[src/rtl/fetch_stage.sv]
`default_nettype none
`timescale 1ns/1ps
// ============================================================================
// Module   : fetch_stage
// Desc     : Instruction fetch with valid/ready imem port and IF/ID register.
// Revision : 1.0
// ============================================================================

module fetch_stage #(
    parameter logic [31:0] RESET_PC  = 32'h0000_0000,
    parameter logic [31:0] NOP_INSTR = 32'h0000_0013
) (
    input  logic        clk,
    input  logic        rst_n,
    input  logic        StallF,
    input  logic        StallD,
    input  logic        FlushD,
    input  logic        PCSrcE,
    input  logic [31:0] PCTargetE,
    output logic        imem_req_valid,
    output logic [31:0] imem_req_addr,
    input  logic        imem_req_ready,
    input  logic        imem_rsp_valid,
    input  logic [31:0] imem_rsp_data,
    output logic [31:0] InstrD,
    output logic [31:0] PCD,
    output logic [31:0] PCPlus4D,
    output logic        ValidD,
    output logic [4:0]  Rs1D,
    output logic [4:0]  Rs2D,
    output logic [4:0]  RdD
);

    typedef enum logic [1:0] {
        S_REQ  = 2'd0,
        S_WAIT = 2'd1,
        S_HOLD = 2'd2
    } state_t;

    state_t      state_q, state_d;
    logic [31:0] pc_next_q, pc_next_d;
    logic [31:0] pc_pend_q, pc_pend_d;
    logic [31:0] hold_instr_q, hold_instr_d;
    logic [31:0] hold_pc_q, hold_pc_d;
    logic        kill_q, kill_d;

    logic        req_valid;
    logic        deliver;
    logic [31:0] deliver_instr;
    logic [31:0] deliver_pc;

    logic [31:0] instr_q;
    logic [31:0] pcd_q;
    logic        validd_q;

    always_ff @(posedge clk) begin
        if (!rst_n) begin
            state_q      <= S_REQ;
            pc_next_q    <= RESET_PC;
            pc_pend_q    <= RESET_PC;
            hold_instr_q <= NOP_INSTR;
            hold_pc_q    <= 32'd0;
            kill_q       <= 1'b0;
        end else begin
            state_q      <= state_d;
            pc_next_q    <= pc_next_d;
            pc_pend_q    <= pc_pend_d;
            hold_instr_q <= hold_instr_d;
            hold_pc_q    <= hold_pc_d;
            kill_q       <= kill_d;
        end
    end

    always_comb begin
        state_d       = state_q;
        pc_next_d     = pc_next_q;
        pc_pend_d     = pc_pend_q;
        hold_instr_d  = hold_instr_q;
        hold_pc_d     = hold_pc_q;
        kill_d        = kill_q;
        req_valid     = 1'b0;
        deliver       = 1'b0;
        deliver_instr = NOP_INSTR;
        deliver_pc    = 32'd0;

        case (state_q)
            S_REQ: begin
                req_valid = !StallF && !PCSrcE;
                if (req_valid && imem_req_ready) begin
                    pc_pend_d = pc_next_q;
                    pc_next_d = pc_next_q + 32'd4;
                    state_d   = S_WAIT;
                end
            end
            S_WAIT: begin
                if (imem_rsp_valid) begin
                    if (kill_q || PCSrcE) begin
                        kill_d  = 1'b0;
                        state_d = S_REQ;
                    end else if (StallD || FlushD) begin
                        // Decode cannot take it this cycle; park it so it is not lost.
                        hold_instr_d = imem_rsp_data;
                        hold_pc_d    = pc_pend_q;
                        state_d      = S_HOLD;
                    end else begin
                        deliver       = 1'b1;
                        deliver_instr = imem_rsp_data;
                        deliver_pc    = pc_pend_q;
                        req_valid     = !StallF;
                        if (req_valid && imem_req_ready) begin
                            pc_pend_d = pc_next_q;
                            pc_next_d = pc_next_q + 32'd4;
                        end else begin
                            state_d = S_REQ;
                        end
                    end
                end else if (PCSrcE) begin
                    kill_d = 1'b1;
                end
            end
            S_HOLD: begin
                if (PCSrcE) begin
                    state_d = S_REQ;
                end else if (!StallD && !FlushD) begin
                    deliver       = 1'b1;
                    deliver_instr = hold_instr_q;
                    deliver_pc    = hold_pc_q;
                    state_d       = S_REQ;
                end
            end
            default: begin
                state_d = S_REQ;
            end
        endcase

        if (PCSrcE) begin
            pc_next_d = PCTargetE;
        end
    end

    always_ff @(posedge clk) begin
        if (!rst_n) begin
            instr_q  <= NOP_INSTR;
            pcd_q    <= 32'd0;
            validd_q <= 1'b0;
        end else if (FlushD) begin
            instr_q  <= NOP_INSTR;
            pcd_q    <= 32'd0;
            validd_q <= 1'b0;
        end else if (!StallD) begin
            instr_q  <= deliver_instr;
            pcd_q    <= deliver_pc;
            validd_q <= deliver;
        end
    end

    assign imem_req_valid = req_valid && rst_n;
    assign imem_req_addr  = pc_next_q;

    assign InstrD   = instr_q;
    assign PCD      = pcd_q;
    assign PCPlus4D = pcd_q + 32'd4;
    assign ValidD   = validd_q;
    assign Rs1D     = instr_q[19:15];
    assign Rs2D     = instr_q[24:20];
    assign RdD      = instr_q[11:7];

endmodule

`default_nettype wire

[config.mk]
export PLATFORM = asap7
export DESIGN_NAME = fetch_stage
export DESIGN_NICKNAME = d
export VERILOG_FILES = /design/src/rtl/fetch_stage.sv
export SDC_FILE = /design/constraint.sdc
export NUM_CORES = 1
export LEC_CHECK = 0
export ABC_AREA = 1
export BUFFER_PORTS_ARGS = -buffer_cell BUFx2_ASAP7_75t_R
export CAP_MARGIN = 15
export CORE_UTILIZATION = 57
export CORNER = BC
export DETAILED_ROUTE_END_ITERATION = 8
export HOLD_SLACK_MARGIN = 2.0
export MAX_ROUTING_LAYER = M5
export PLACE_DENSITY = 0.93
export SLEW_MARGIN = 5
export SYNTH_ARGS = -nofsm -noshare
export SYNTH_HDL_FRONTEND = slang
export SYNTH_SLANG_ARGS = --single-unit
export TNS_END_PERCENT = 10
[constraint.sdc]
# times in ps, capacitances in fF
create_clock -name clk -period 210 [get_ports clk]
set_input_delay 21 -clock clk [delete_from_list [all_inputs] [get_ports clk]]
set_output_delay 21 -clock clk [all_outputs]
set_load 1 [all_outputs]
==> impl_metrics.json, run 1 <==
{
  "run_status": "complete, but fails checks",
  "violations": "negative setup slack",
  "fin_setup_tns_ps": -896,
  "layoutNonFillerInstCount": 1762,
  "dieArea_um2": 342,
  "hp-start": "PCTargetE[25]",
  "p_leak_nw": 129,
  "firstDrtPassIters": 4,
  "synth_nets": 1304,
  "drv_cap": 0,
  "dp_hpwl_mm": 2.42,
  "dieWidth_um": 18.5,
  "route.detailed.drc": 0,
  "wire_per_inst_um": 2.09,
  "hold_path_class": "input pin to flip-flop",
  "comb_power_share_pct": 19.6,
  "grt_use_total_pct": 16.6,
  "switchingPower_mw": 1.11,
  "rr_worst_depth": 10,
  "grt_max_degree": 55,
  "hold_depth": 6,
  "layout_commonest_cell": "BUFx2",
  "fmax_mhz": 3920,
  "synthAdderAreaFrac_pct": 0,
  "synthCells": 1232,
  "report.power.total_mw": 3.74,
  "fin_worst_skew_ps": 5.04,
  "yosysSeqAreaShare_pct": 36.9,
  "worstMarginPinSlew_ps": 86.1,
  "setup_violations": 41,
  "vdd_drop_max_mv": 8.27,
  "hold_ws_ps": 5.05,
  "coreArea_um2": 266,
  "synth_compound_area_share_pct": 30.3,
  "ioPinCount": 217,
  "cts_buffers": 17,
  "dp_slack_ps": 7.51,
  "cts_tree": "built",
  "r2r_start": "state_q[1]",
  "avgSynthCellArea_um2": 0.126,
  "seqPwrFrac_pct": 45.3,
  "routed_wl_mm": 3.68,
  "cp-end-kind": "output port",
  "grt_pass1_wl_mm": 5.76,
  "syn_area_um2": 155,
  "antenna_left": 0,
  "synth_comb_area_leader": "compound AO/OA/AOI/OAI gates",
  "grt-ovfl-total": 0,
  "synthArstFlopShare_pct": 0,
  "post-place-cells": 1530,
  "final.period_utilization_pct": 121,
  "root_buffer": "BUFx4",
  "drt-vias-per-instance": 6.98,
  "rsz0062_at_grt": "true",
  "relSlewSlack_pct": 73.1,
  "crit_required_ps": 189,
  "drive_gt1_share_pct": 45.4,
  "fin_ws_ps": -45.1,
  "yosysWarnings": 1,
  "die_height_um": 18.5,
  "synth-seq-cells": 196,
  "switching_share_pct": 29.6,
  "finalHoldViolations": 0,
  "drt_iter0_markers": 191,
  "port_buffers": 216,
  "crit_fanout": 4,
  "syn2layout_area_growth_pct": 26.4,
  "synth_xor_area_share_pct": 3.21,
  "final_area_um2": 196,
  "clockBufferDepth": 2,
  "critPathLaunch": "PCD[14]",
  "cp-start-kind": "flip-flop",
  "clockPowerShare_pct": 35.1,
  "vias": 12300,
  "start_util_pct": 58.2,
  "synth_cell_types": 32,
  "rows": 60,
  "intPower_mw": 2.63,
  "final_cell_mix": "BUFx2 (382), DFFHQNx1 (195), NOR2x1 (148)",
  "criticalPathCategory": "flip-flop to output port",
  "clock_latency_ps": 64,
  "htree_levels": 4,
  "nets": 1701,
  "n_antenna_cell": 0,
  "ys.flop_type": "DFFHQNx1",
  "slew_violations": 0,
  "clk_pin_slew_worst_paths_ps": 17,
  "placed_cell_area_um2": 172,
  "grt_pass1_vias": 11700,
  "numClockSinks": 196,
  "gp_congestion": 0.590,
  "layout_min_cycle_time_ps": 255,
  "cp_data_arrival_time_ps": 234,
  "yosys.area_share.simple_pct": 19.4,
  "post-route-util_pct": 73.6,
  "powerDensity_nw_per_um2": 19100
}
## logic make-up after synthesis
group	after synthesis
and+or+nand+nor	324
xor gates and xnor gates	31
AOI/OAI and AO/OA	423
DFF	196
buffers and inverters	258
## final cells by class
| cell class | count | area (µm²) |
|---|---|---|
| Sequential cell | 196 | 57.2 |
| Clock buffer | 22 | 4.99 |
| Timing Repair Buffer | 476 | 38.1 |
| Inverter | 160 | 7.23 |
| Fill cell | 1108 | 70.3 |
| Multi-Input combinational cell | 778 | 82.7 |
| Clock inverter | 10 | 1.98 |
| Tap cell | 120 | 3.50 |
## flip-flops by register name, summed over array words and instances (netlist names)
signal / count
pc_pend_q: 32
hold_pc_q: 32
imem_req_addr: 32
PCD: 32
ValidD: 1
state_q: 2
InstrD: 32
hold_instr_q: 32
kill_q: 1
## power by group through the flow
stage | combinational (mW) | clock (mW) | sequential (mW)
6_report | 0.732 | 1.31 | 1.70
5_1_grt | 0.760 | 1.35 | 1.70
4_1_cts | 0.700 | 1.31 | 1.69
3_5_place_dp | 0.627 | 0 | 1.74
3_3_place_gp | 0.618 | 0 | 1.74
2_1_floorplan | 0.553 | 0 | 1.71
## synthesized netlist by cell type (all sizes together), types with 4 or more instances
library cell / count / area share (%)
AND4: 4 / 0.27
XOR2: 31 / 3.2
AOI22: 28 / 2.6
NOR2: 158 / 9.1
INV: 160 / 4.6
AOI21: 124 / 9.3
DFFHQN: 196 / 37
BUF: 98 / 5.5
NAND2: 84 / 4.8
AO21: 83 / 4.7
OR4: 4 / 0.26
OAI22: 32 / 3.0
OAI21: 21 / 1.6
OA21: 132 / 8.7
AND2: 40 / 2.3
NAND3: 14 / 1.5
AND3: 14 / 0.79
## metal layers
layer	global-route usage, %	wire, µm	share of wire [%]	vias up
M7	-	0	0	-
M6	-	0	0	0
M5	3.56	140	3.8	0
M4	2.94	356	9.7	145
M3	26.7	1850	50	817
M2	28.6	1330	36	6563
M1	-	-	-	4780
## final timing paths
check	endpoint	slack (ps)
worst max-delay path	PCPlus4D[26]	-45
worst min-delay path	imem_req_addr[25]	5
worst max register to register	pc_pend_q[20]	-6
worst min register to register	pc_pend_q[1]	35
## critical path: stages (launching register included)
cell,delay [ps]
DFFHQNx1,44
NOR2x1,15
AND4x2,30
NAND2x1,10
NOR2x1,20
NAND2x1,12
XOR2x2,26
BUFx3,12
## timing repair
| item | in CTS | in global routing |
|---|---|---|
| endpoints found under the hold margin | 107 | 5 |
| hold buffers | 174 | 5 |
| setup buffers | 9 | 12 |
| pin swaps | 14 | 16 |
| resized for setup | 24 | 16 |
| endpoints found under the setup margin | 27 | 88 |
No activity file was read; power rests on OpenSTA's default activity.
==> run 2, diff against run 1 <==
Settings changed: BUFFER_PORTS_ARGS -buffer_cell BUFx2_ASAP7_75t_R to not set, DONT_BUFFER_PORTS set to 1, PLACE_DENSITY 0.93 to 0.86.
==> impl_metrics.json, run 2 (synthesis gave the netlist of run 1 again) <==
{
  "wire_per_inst_um": 2.24,
  "firstDrtPassIters": 4,
  "cts_tree": "built",
  "slew_violations": 0,
  "p_leak_nw": 121,
  "routed_wl_mm": 3.70,
  "grt-ovfl-total": 0,
  "drv_cap": 0,
  "drt_iter0_markers": 194,
  "vdd_drop_max_mv": 9.21,
  "port_buffers": 0,
  "layoutNonFillerInstCount": 1647,
  "grt_pass1_vias": 11100,
  "cp-start-kind": "flip-flop",
  "dieWidth_um": 18.5,
  "cts_buffers": 17,
  "die_height_um": 18.5,
  "grt_pass1_wl_mm": 5.74,
  "numClockSinks": 196,
  "run_status": "complete, but fails checks",
  "hold_path_class": "input pin to flip-flop",
  "gp_congestion": 0.560,
  "relSlewSlack_pct": 38.1,
  "grt_max_degree": 96,
  "fmax_mhz": 4080,
  "layout_commonest_cell": "BUFx2",
  "crit_fanout": 4,
  "ioPinCount": 217,
  "report.power.total_mw": 3.79,
  "powerDensity_nw_per_um2": 20300,
  "root_buffer": "BUFx4",
  "layout_min_cycle_time_ps": 245,
  "drt-vias-per-instance": 7.18,
  "fin_ws_ps": -35.0,
  "fin_worst_skew_ps": 6.06,
  "nets": 1586,
  "wl_m4_um": 376,
  "finalHoldViolations": 0,
  "clockBufferDepth": 2,
  "criticalPathCategory": "flip-flop to output port",
  "routed-wl-m3_mm": 1.85,
  "n_antenna_cell": 0,
  "drive_gt1_share_pct": 41.3,
  "antenna_left": 0,
  "rows": 60,
  "htree_levels": 4,
  "grt_use_total_pct": 16.7,
  "start_util_pct": 58.2,
  "route.detailed.drc": 0,
  "clk_pin_slew_worst_paths_ps": 16,
  "setup_violations": 25,
  "fin_setup_tns_ps": -584,
  "violations": "negative setup slack",
  "post-route-util_pct": 70.4,
  "final.period_utilization_pct": 117,
  "rsz0062_at_grt": "true",
  "cp_data_arrival_time_ps": 224,
  "dp_slack_ps": 14.4,
  "final_cell_mix": "BUFx2 (283), DFFHQNx1 (195), NOR2x1 (150)",
  "cp-end-kind": "output port",
  "worstMarginPinSlew_ps": 198,
  "dp_hpwl_mm": 2.27,
  "post-place-cells": 1306,
  "dieArea_um2": 342,
  "crit_required_ps": 189,
  "wl_m2_mm": 1.34,
  "routed.top_layer": "M5",
  "coreArea_um2": 266,
  "syn2layout_area_growth_pct": 20.9,
  "clock_latency_ps": 66,
  "vias": 11800
}
==> run 2: cell type report <==
type                       count  area [µm²]
clock buffer                  21        5.12
sequential                   196        57.2
multi-input combinational    778        82.8
tap                          120        3.50
timing repair buffer         361        29.0
fill                        1099        78.7
inverter                     160        7.22
clock inverter                11        2.35
==> run 2: final timing paths <==
path	startpoint	to	slack, ps	depth (start not counted)
hold / removal	StallF	pc_pend_q[3]	4	6
hold reg to reg	imem_req_addr[0]	pc_pend_q[0]	37	1
setup reg to reg	state_q[0]	InstrD[22]	0.2	8
setup / recovery	PCD[22]	PCPlus4D[31]	-35	8
==> run 2: where the power goes <==
group,switching (mW),leakage [nW],internal [mW],total (mW)
clock,0.619,6.16,0.753,1.37
combinational,0.396,82.9,0.333,0.729
sequential,0.115,32.0,1.58,1.69
total,1.13,121,2.66,3.79
==> run 2: layer usage <==
layer / up-vias / track usage (%)
M2: 6318 / 29.7
M4: 143 / 3.19
M5: 0 / 3.27
M7: - / -
M6: 0 / -
M1: 4550 / -
M3: 821 / 26.3
==> run 2: critical path, cell delays in order (launching register included) <==
cell,delay [ps]
DFFHQNx1,43
INVx2,13
AND2x4,19
NAND2x2,7
NOR2x1,11
BUFx3,16
NAND3x1,9
NOR2x1,14
XOR2x2,26
==> run 2: stage by stage <==
stage | instance area [µm²] | hold slack, ps
2_1_floorplan | 155 | 23.8
3_3_place_gp | 156 | 23.8
3_5_place_dp | 156 | 24.5
4_1_cts | 185 | -3.73
5_1_grt | 187 | 2.97
6_report | 187 | 3.98
==> run 2: timing repair <==
action | 4_1_cts | 5_1_grt
endpoints found under the setup margin | 26 | 61
hold endpoints to repair | 106 | 11
pin swaps | 5 | 14
setup buffers | 15 | 10
cloned | 1 | 0
hold buffers | 272 | 11
resized for setup | 15 | 7
==> run 3, diff against run 2 <==
Settings changed: ABC_AREA 1 to not set, CORE_UTILIZATION 57 to 60, PLACE_DENSITY 0.86 to 0.89.
==> impl_metrics.json, run 3 <==
{
  "run_status": "complete, but fails checks",
  "violations": "negative setup slack",
  "cts_tree": "built",
  "grt_max_degree": 134,
  "synth.top_cell.area_share_pct": 41.3,
  "final.period_utilization_pct": 149,
  "hold_ws_ps": 5.14,
  "n_antenna_cell": 0,
  "synth.most_common_cell": "INVx1",
  "final_area_um2": 167,
  "crit_required_ps": 189,
  "worstMarginPinSlew_ps": 183,
  "crit_family": "simple AND/OR/NAND/NOR gates",
  "criticalPathCategory": "flip-flop to output port",
  "layout_commonest_cell": "BUFx2",
  "yosysSeqAreaShare_pct": 41.3,
  "antenna_left": 0,
  "report.power.total_mw": 3.35,
  "synth-seq-cells": 196,
  "start_util_pct": 61.6,
  "ys.flop_type": "DFFHQNx1",
  "layout_min_cycle_time_ps": 313,
  "dp_hpwl_mm": 1.98,
  "fin_setup_tns_ps": -1778,
  "clock_latency_ps": 64,
  "syn2layout_area_growth_pct": 21.0,
  "finalHoldViolations": 0,
  "fin_ws_ps": -103,
  "cp-end-kind": "output port",
  "port_buffers": 0,
  "worstPathCellList": "OR5x1 -> OR4x2 -> OR4x2 -> OR5x1 -> OR3x1 -> AND2x2",
  "fin_worst_skew_ps": 5.37,
  "route.detailed.drc": 0,
  "rows": 55,
  "routed_wl_mm": 3.35,
  "ioPinCount": 217,
  "crit_fanout": 2,
  "firstDrtPassIters": 4,
  "powerDensity_nw_per_um2": 20000,
  "yosys.area.top_type": "DFFHQNx1",
  "setup_violations": 43,
  "placed_cell_area_um2": 142,
  "relSlewSlack_pct": 42.9,
  "syn_area_um2": 138,
  "cp-start-kind": "flip-flop",
  "wire_per_inst_um": 2.31,
  "drt_iter0_markers": 412,
  "avgSynthCellArea_um2": 0.127,
  "nets": 1396,
  "slowest_stage": "DFFHQNx1",
  "vias": 11300,
  "grt_pass1_wl_mm": 5.16,
  "final.fill_count": 879,
  "hold_path_class": "input pin to flip-flop",
  "synth_top_cells_by_count": "INVx1 (207), DFFHQNx1 (196), OA211x2 (161)",
  "slowest_delay_ps": 39,
  "die_height_um": 17.2,
  "htree_levels": 4,
  "drt-vias-per-instance": 7.80,
  "grt_use_total_pct": 17.2,
  "vdd_drop_max_mv": 9.05,
  "critPathBufInv": 0,
  "final_cell_mix": "BUFx2 (238), INVx1 (206), DFFHQNx1 (196)",
  "synthCells": 1085,
  "post-cts-setup-buffers": 0,
  "grt-ovfl-total": 0,
  "drv_cap": 0,
  "synth_cell_types": 32,
  "synthArstFlopShare_pct": 0,
  "dieWidth_um": 17.2,
  "clk_pin_slew_worst_paths_ps": 16,
  "yosysWarnings": 1,
  "clockBufferDepth": 2,
  "dieArea_um2": 295,
  "cp_data_arrival_time_ps": 293,
  "cts_buffers": 17,
  "slew_violations": 0,
  "root_buffer": "BUFx4",
  "p_leak_nw": 110,
  "rsz0062_at_grt": "true",
  "grt_pass1_vias": 10100,
  "ys_top_cells_by_area": "DFFHQNx1 (41%), OA211x2 (14%), AO221x1 (6.9%)",
  "fmax_mhz": 3190,
  "gp_congestion": 0.593,
  "drive_gt1_share_pct": 47.2,
  "synth_nets": 1157,
  "coreArea_um2": 225,
  "numClockSinks": 196
}
run 3: layout make-up:
type,count,area [µm²],area share [%]
sequential,196,57.2,34.2
clock inverter,12,2.26,1.35
inverter,207,9.07,5.42
clock buffer,20,4.68,2.80
tap,110,3.21,1.92
timing repair buffer,322,25.8,15.4
multi-input combinational,580,65.1,38.9
run 3: power breakdown:
part / total, mW / internal (mW) / switching, mW
logic: 0.506 / 0.261 / 0.245
registers: 1.53 / 1.50 / 0.0359
clock network: 1.31 / 0.694 / 0.612
run 3: layer usage:
layer  wire length, µm  track usage, %  share of wire (%)
M2                1100            28.9                 33
M3                1640            27.4                 49
M4                 444            4.20                 13
M5                 156            4.02                4.7
M6                   0               -                  0
M7                   0               -                  0
run 3: metrics by stage:
stage | std cells | worst slack (ps) | util [%]
after floorplan | 1085 | -61.7 | -
after global placement | 1175 | -33.0 | 63.3
after detailed placement | 1175 | -33.6 | 63.3
after CTS | 1443 | -101 | 74.2
after global routing | 1447 | -111 | 74.5
final | 1447 | -103 | 74.5
run 3: worst paths after layout:
path | depth (start not counted) | to | startpoint | slack (ps)
worst max-delay path | 6 | PCPlus4D[30] | PCD[5] | -103
worst max register to register | 7 | imem_req_addr[26] | imem_req_addr[4] | -6
worst min register to register | 2 | hold_instr_q[4] | hold_instr_q[4] | 48
worst min-delay path | 4 | hold_instr_q[14] | imem_rsp_data[14] | 5
run 3: kinds of logic (layout without fill, tap and decap cells):
| kind of cell | Yosys count | in the layout | synth area share (%) |
|---|---|---|---|
| buf+inv | 309 | 561 | 11.9 |
| flops | 196 | 196 | 41.3 |
| xor+xnor | 27 | 27 | 3.14 |
| simple gates | 236 | 236 | 15.4 |
| compound gates | 317 | 317 | 28.2 |
run 3: repair_timing:
item                                    4_1_cts  5_1_grt
pin swaps                                    12        9
hold endpoints to repair                    196        6
endpoints found under the setup margin       30       68
hold buffers                                236        4
run 3: worst register-to-register path, delay by kind of cell (launching register included):
kind | cells | stage delay [ps]
AO/OA/AOI/OAI | 2 | 25
AND/OR/NAND/NOR | 4 | 122
flip-flops | 1 | 39
buffers and inverters | 1 | 19
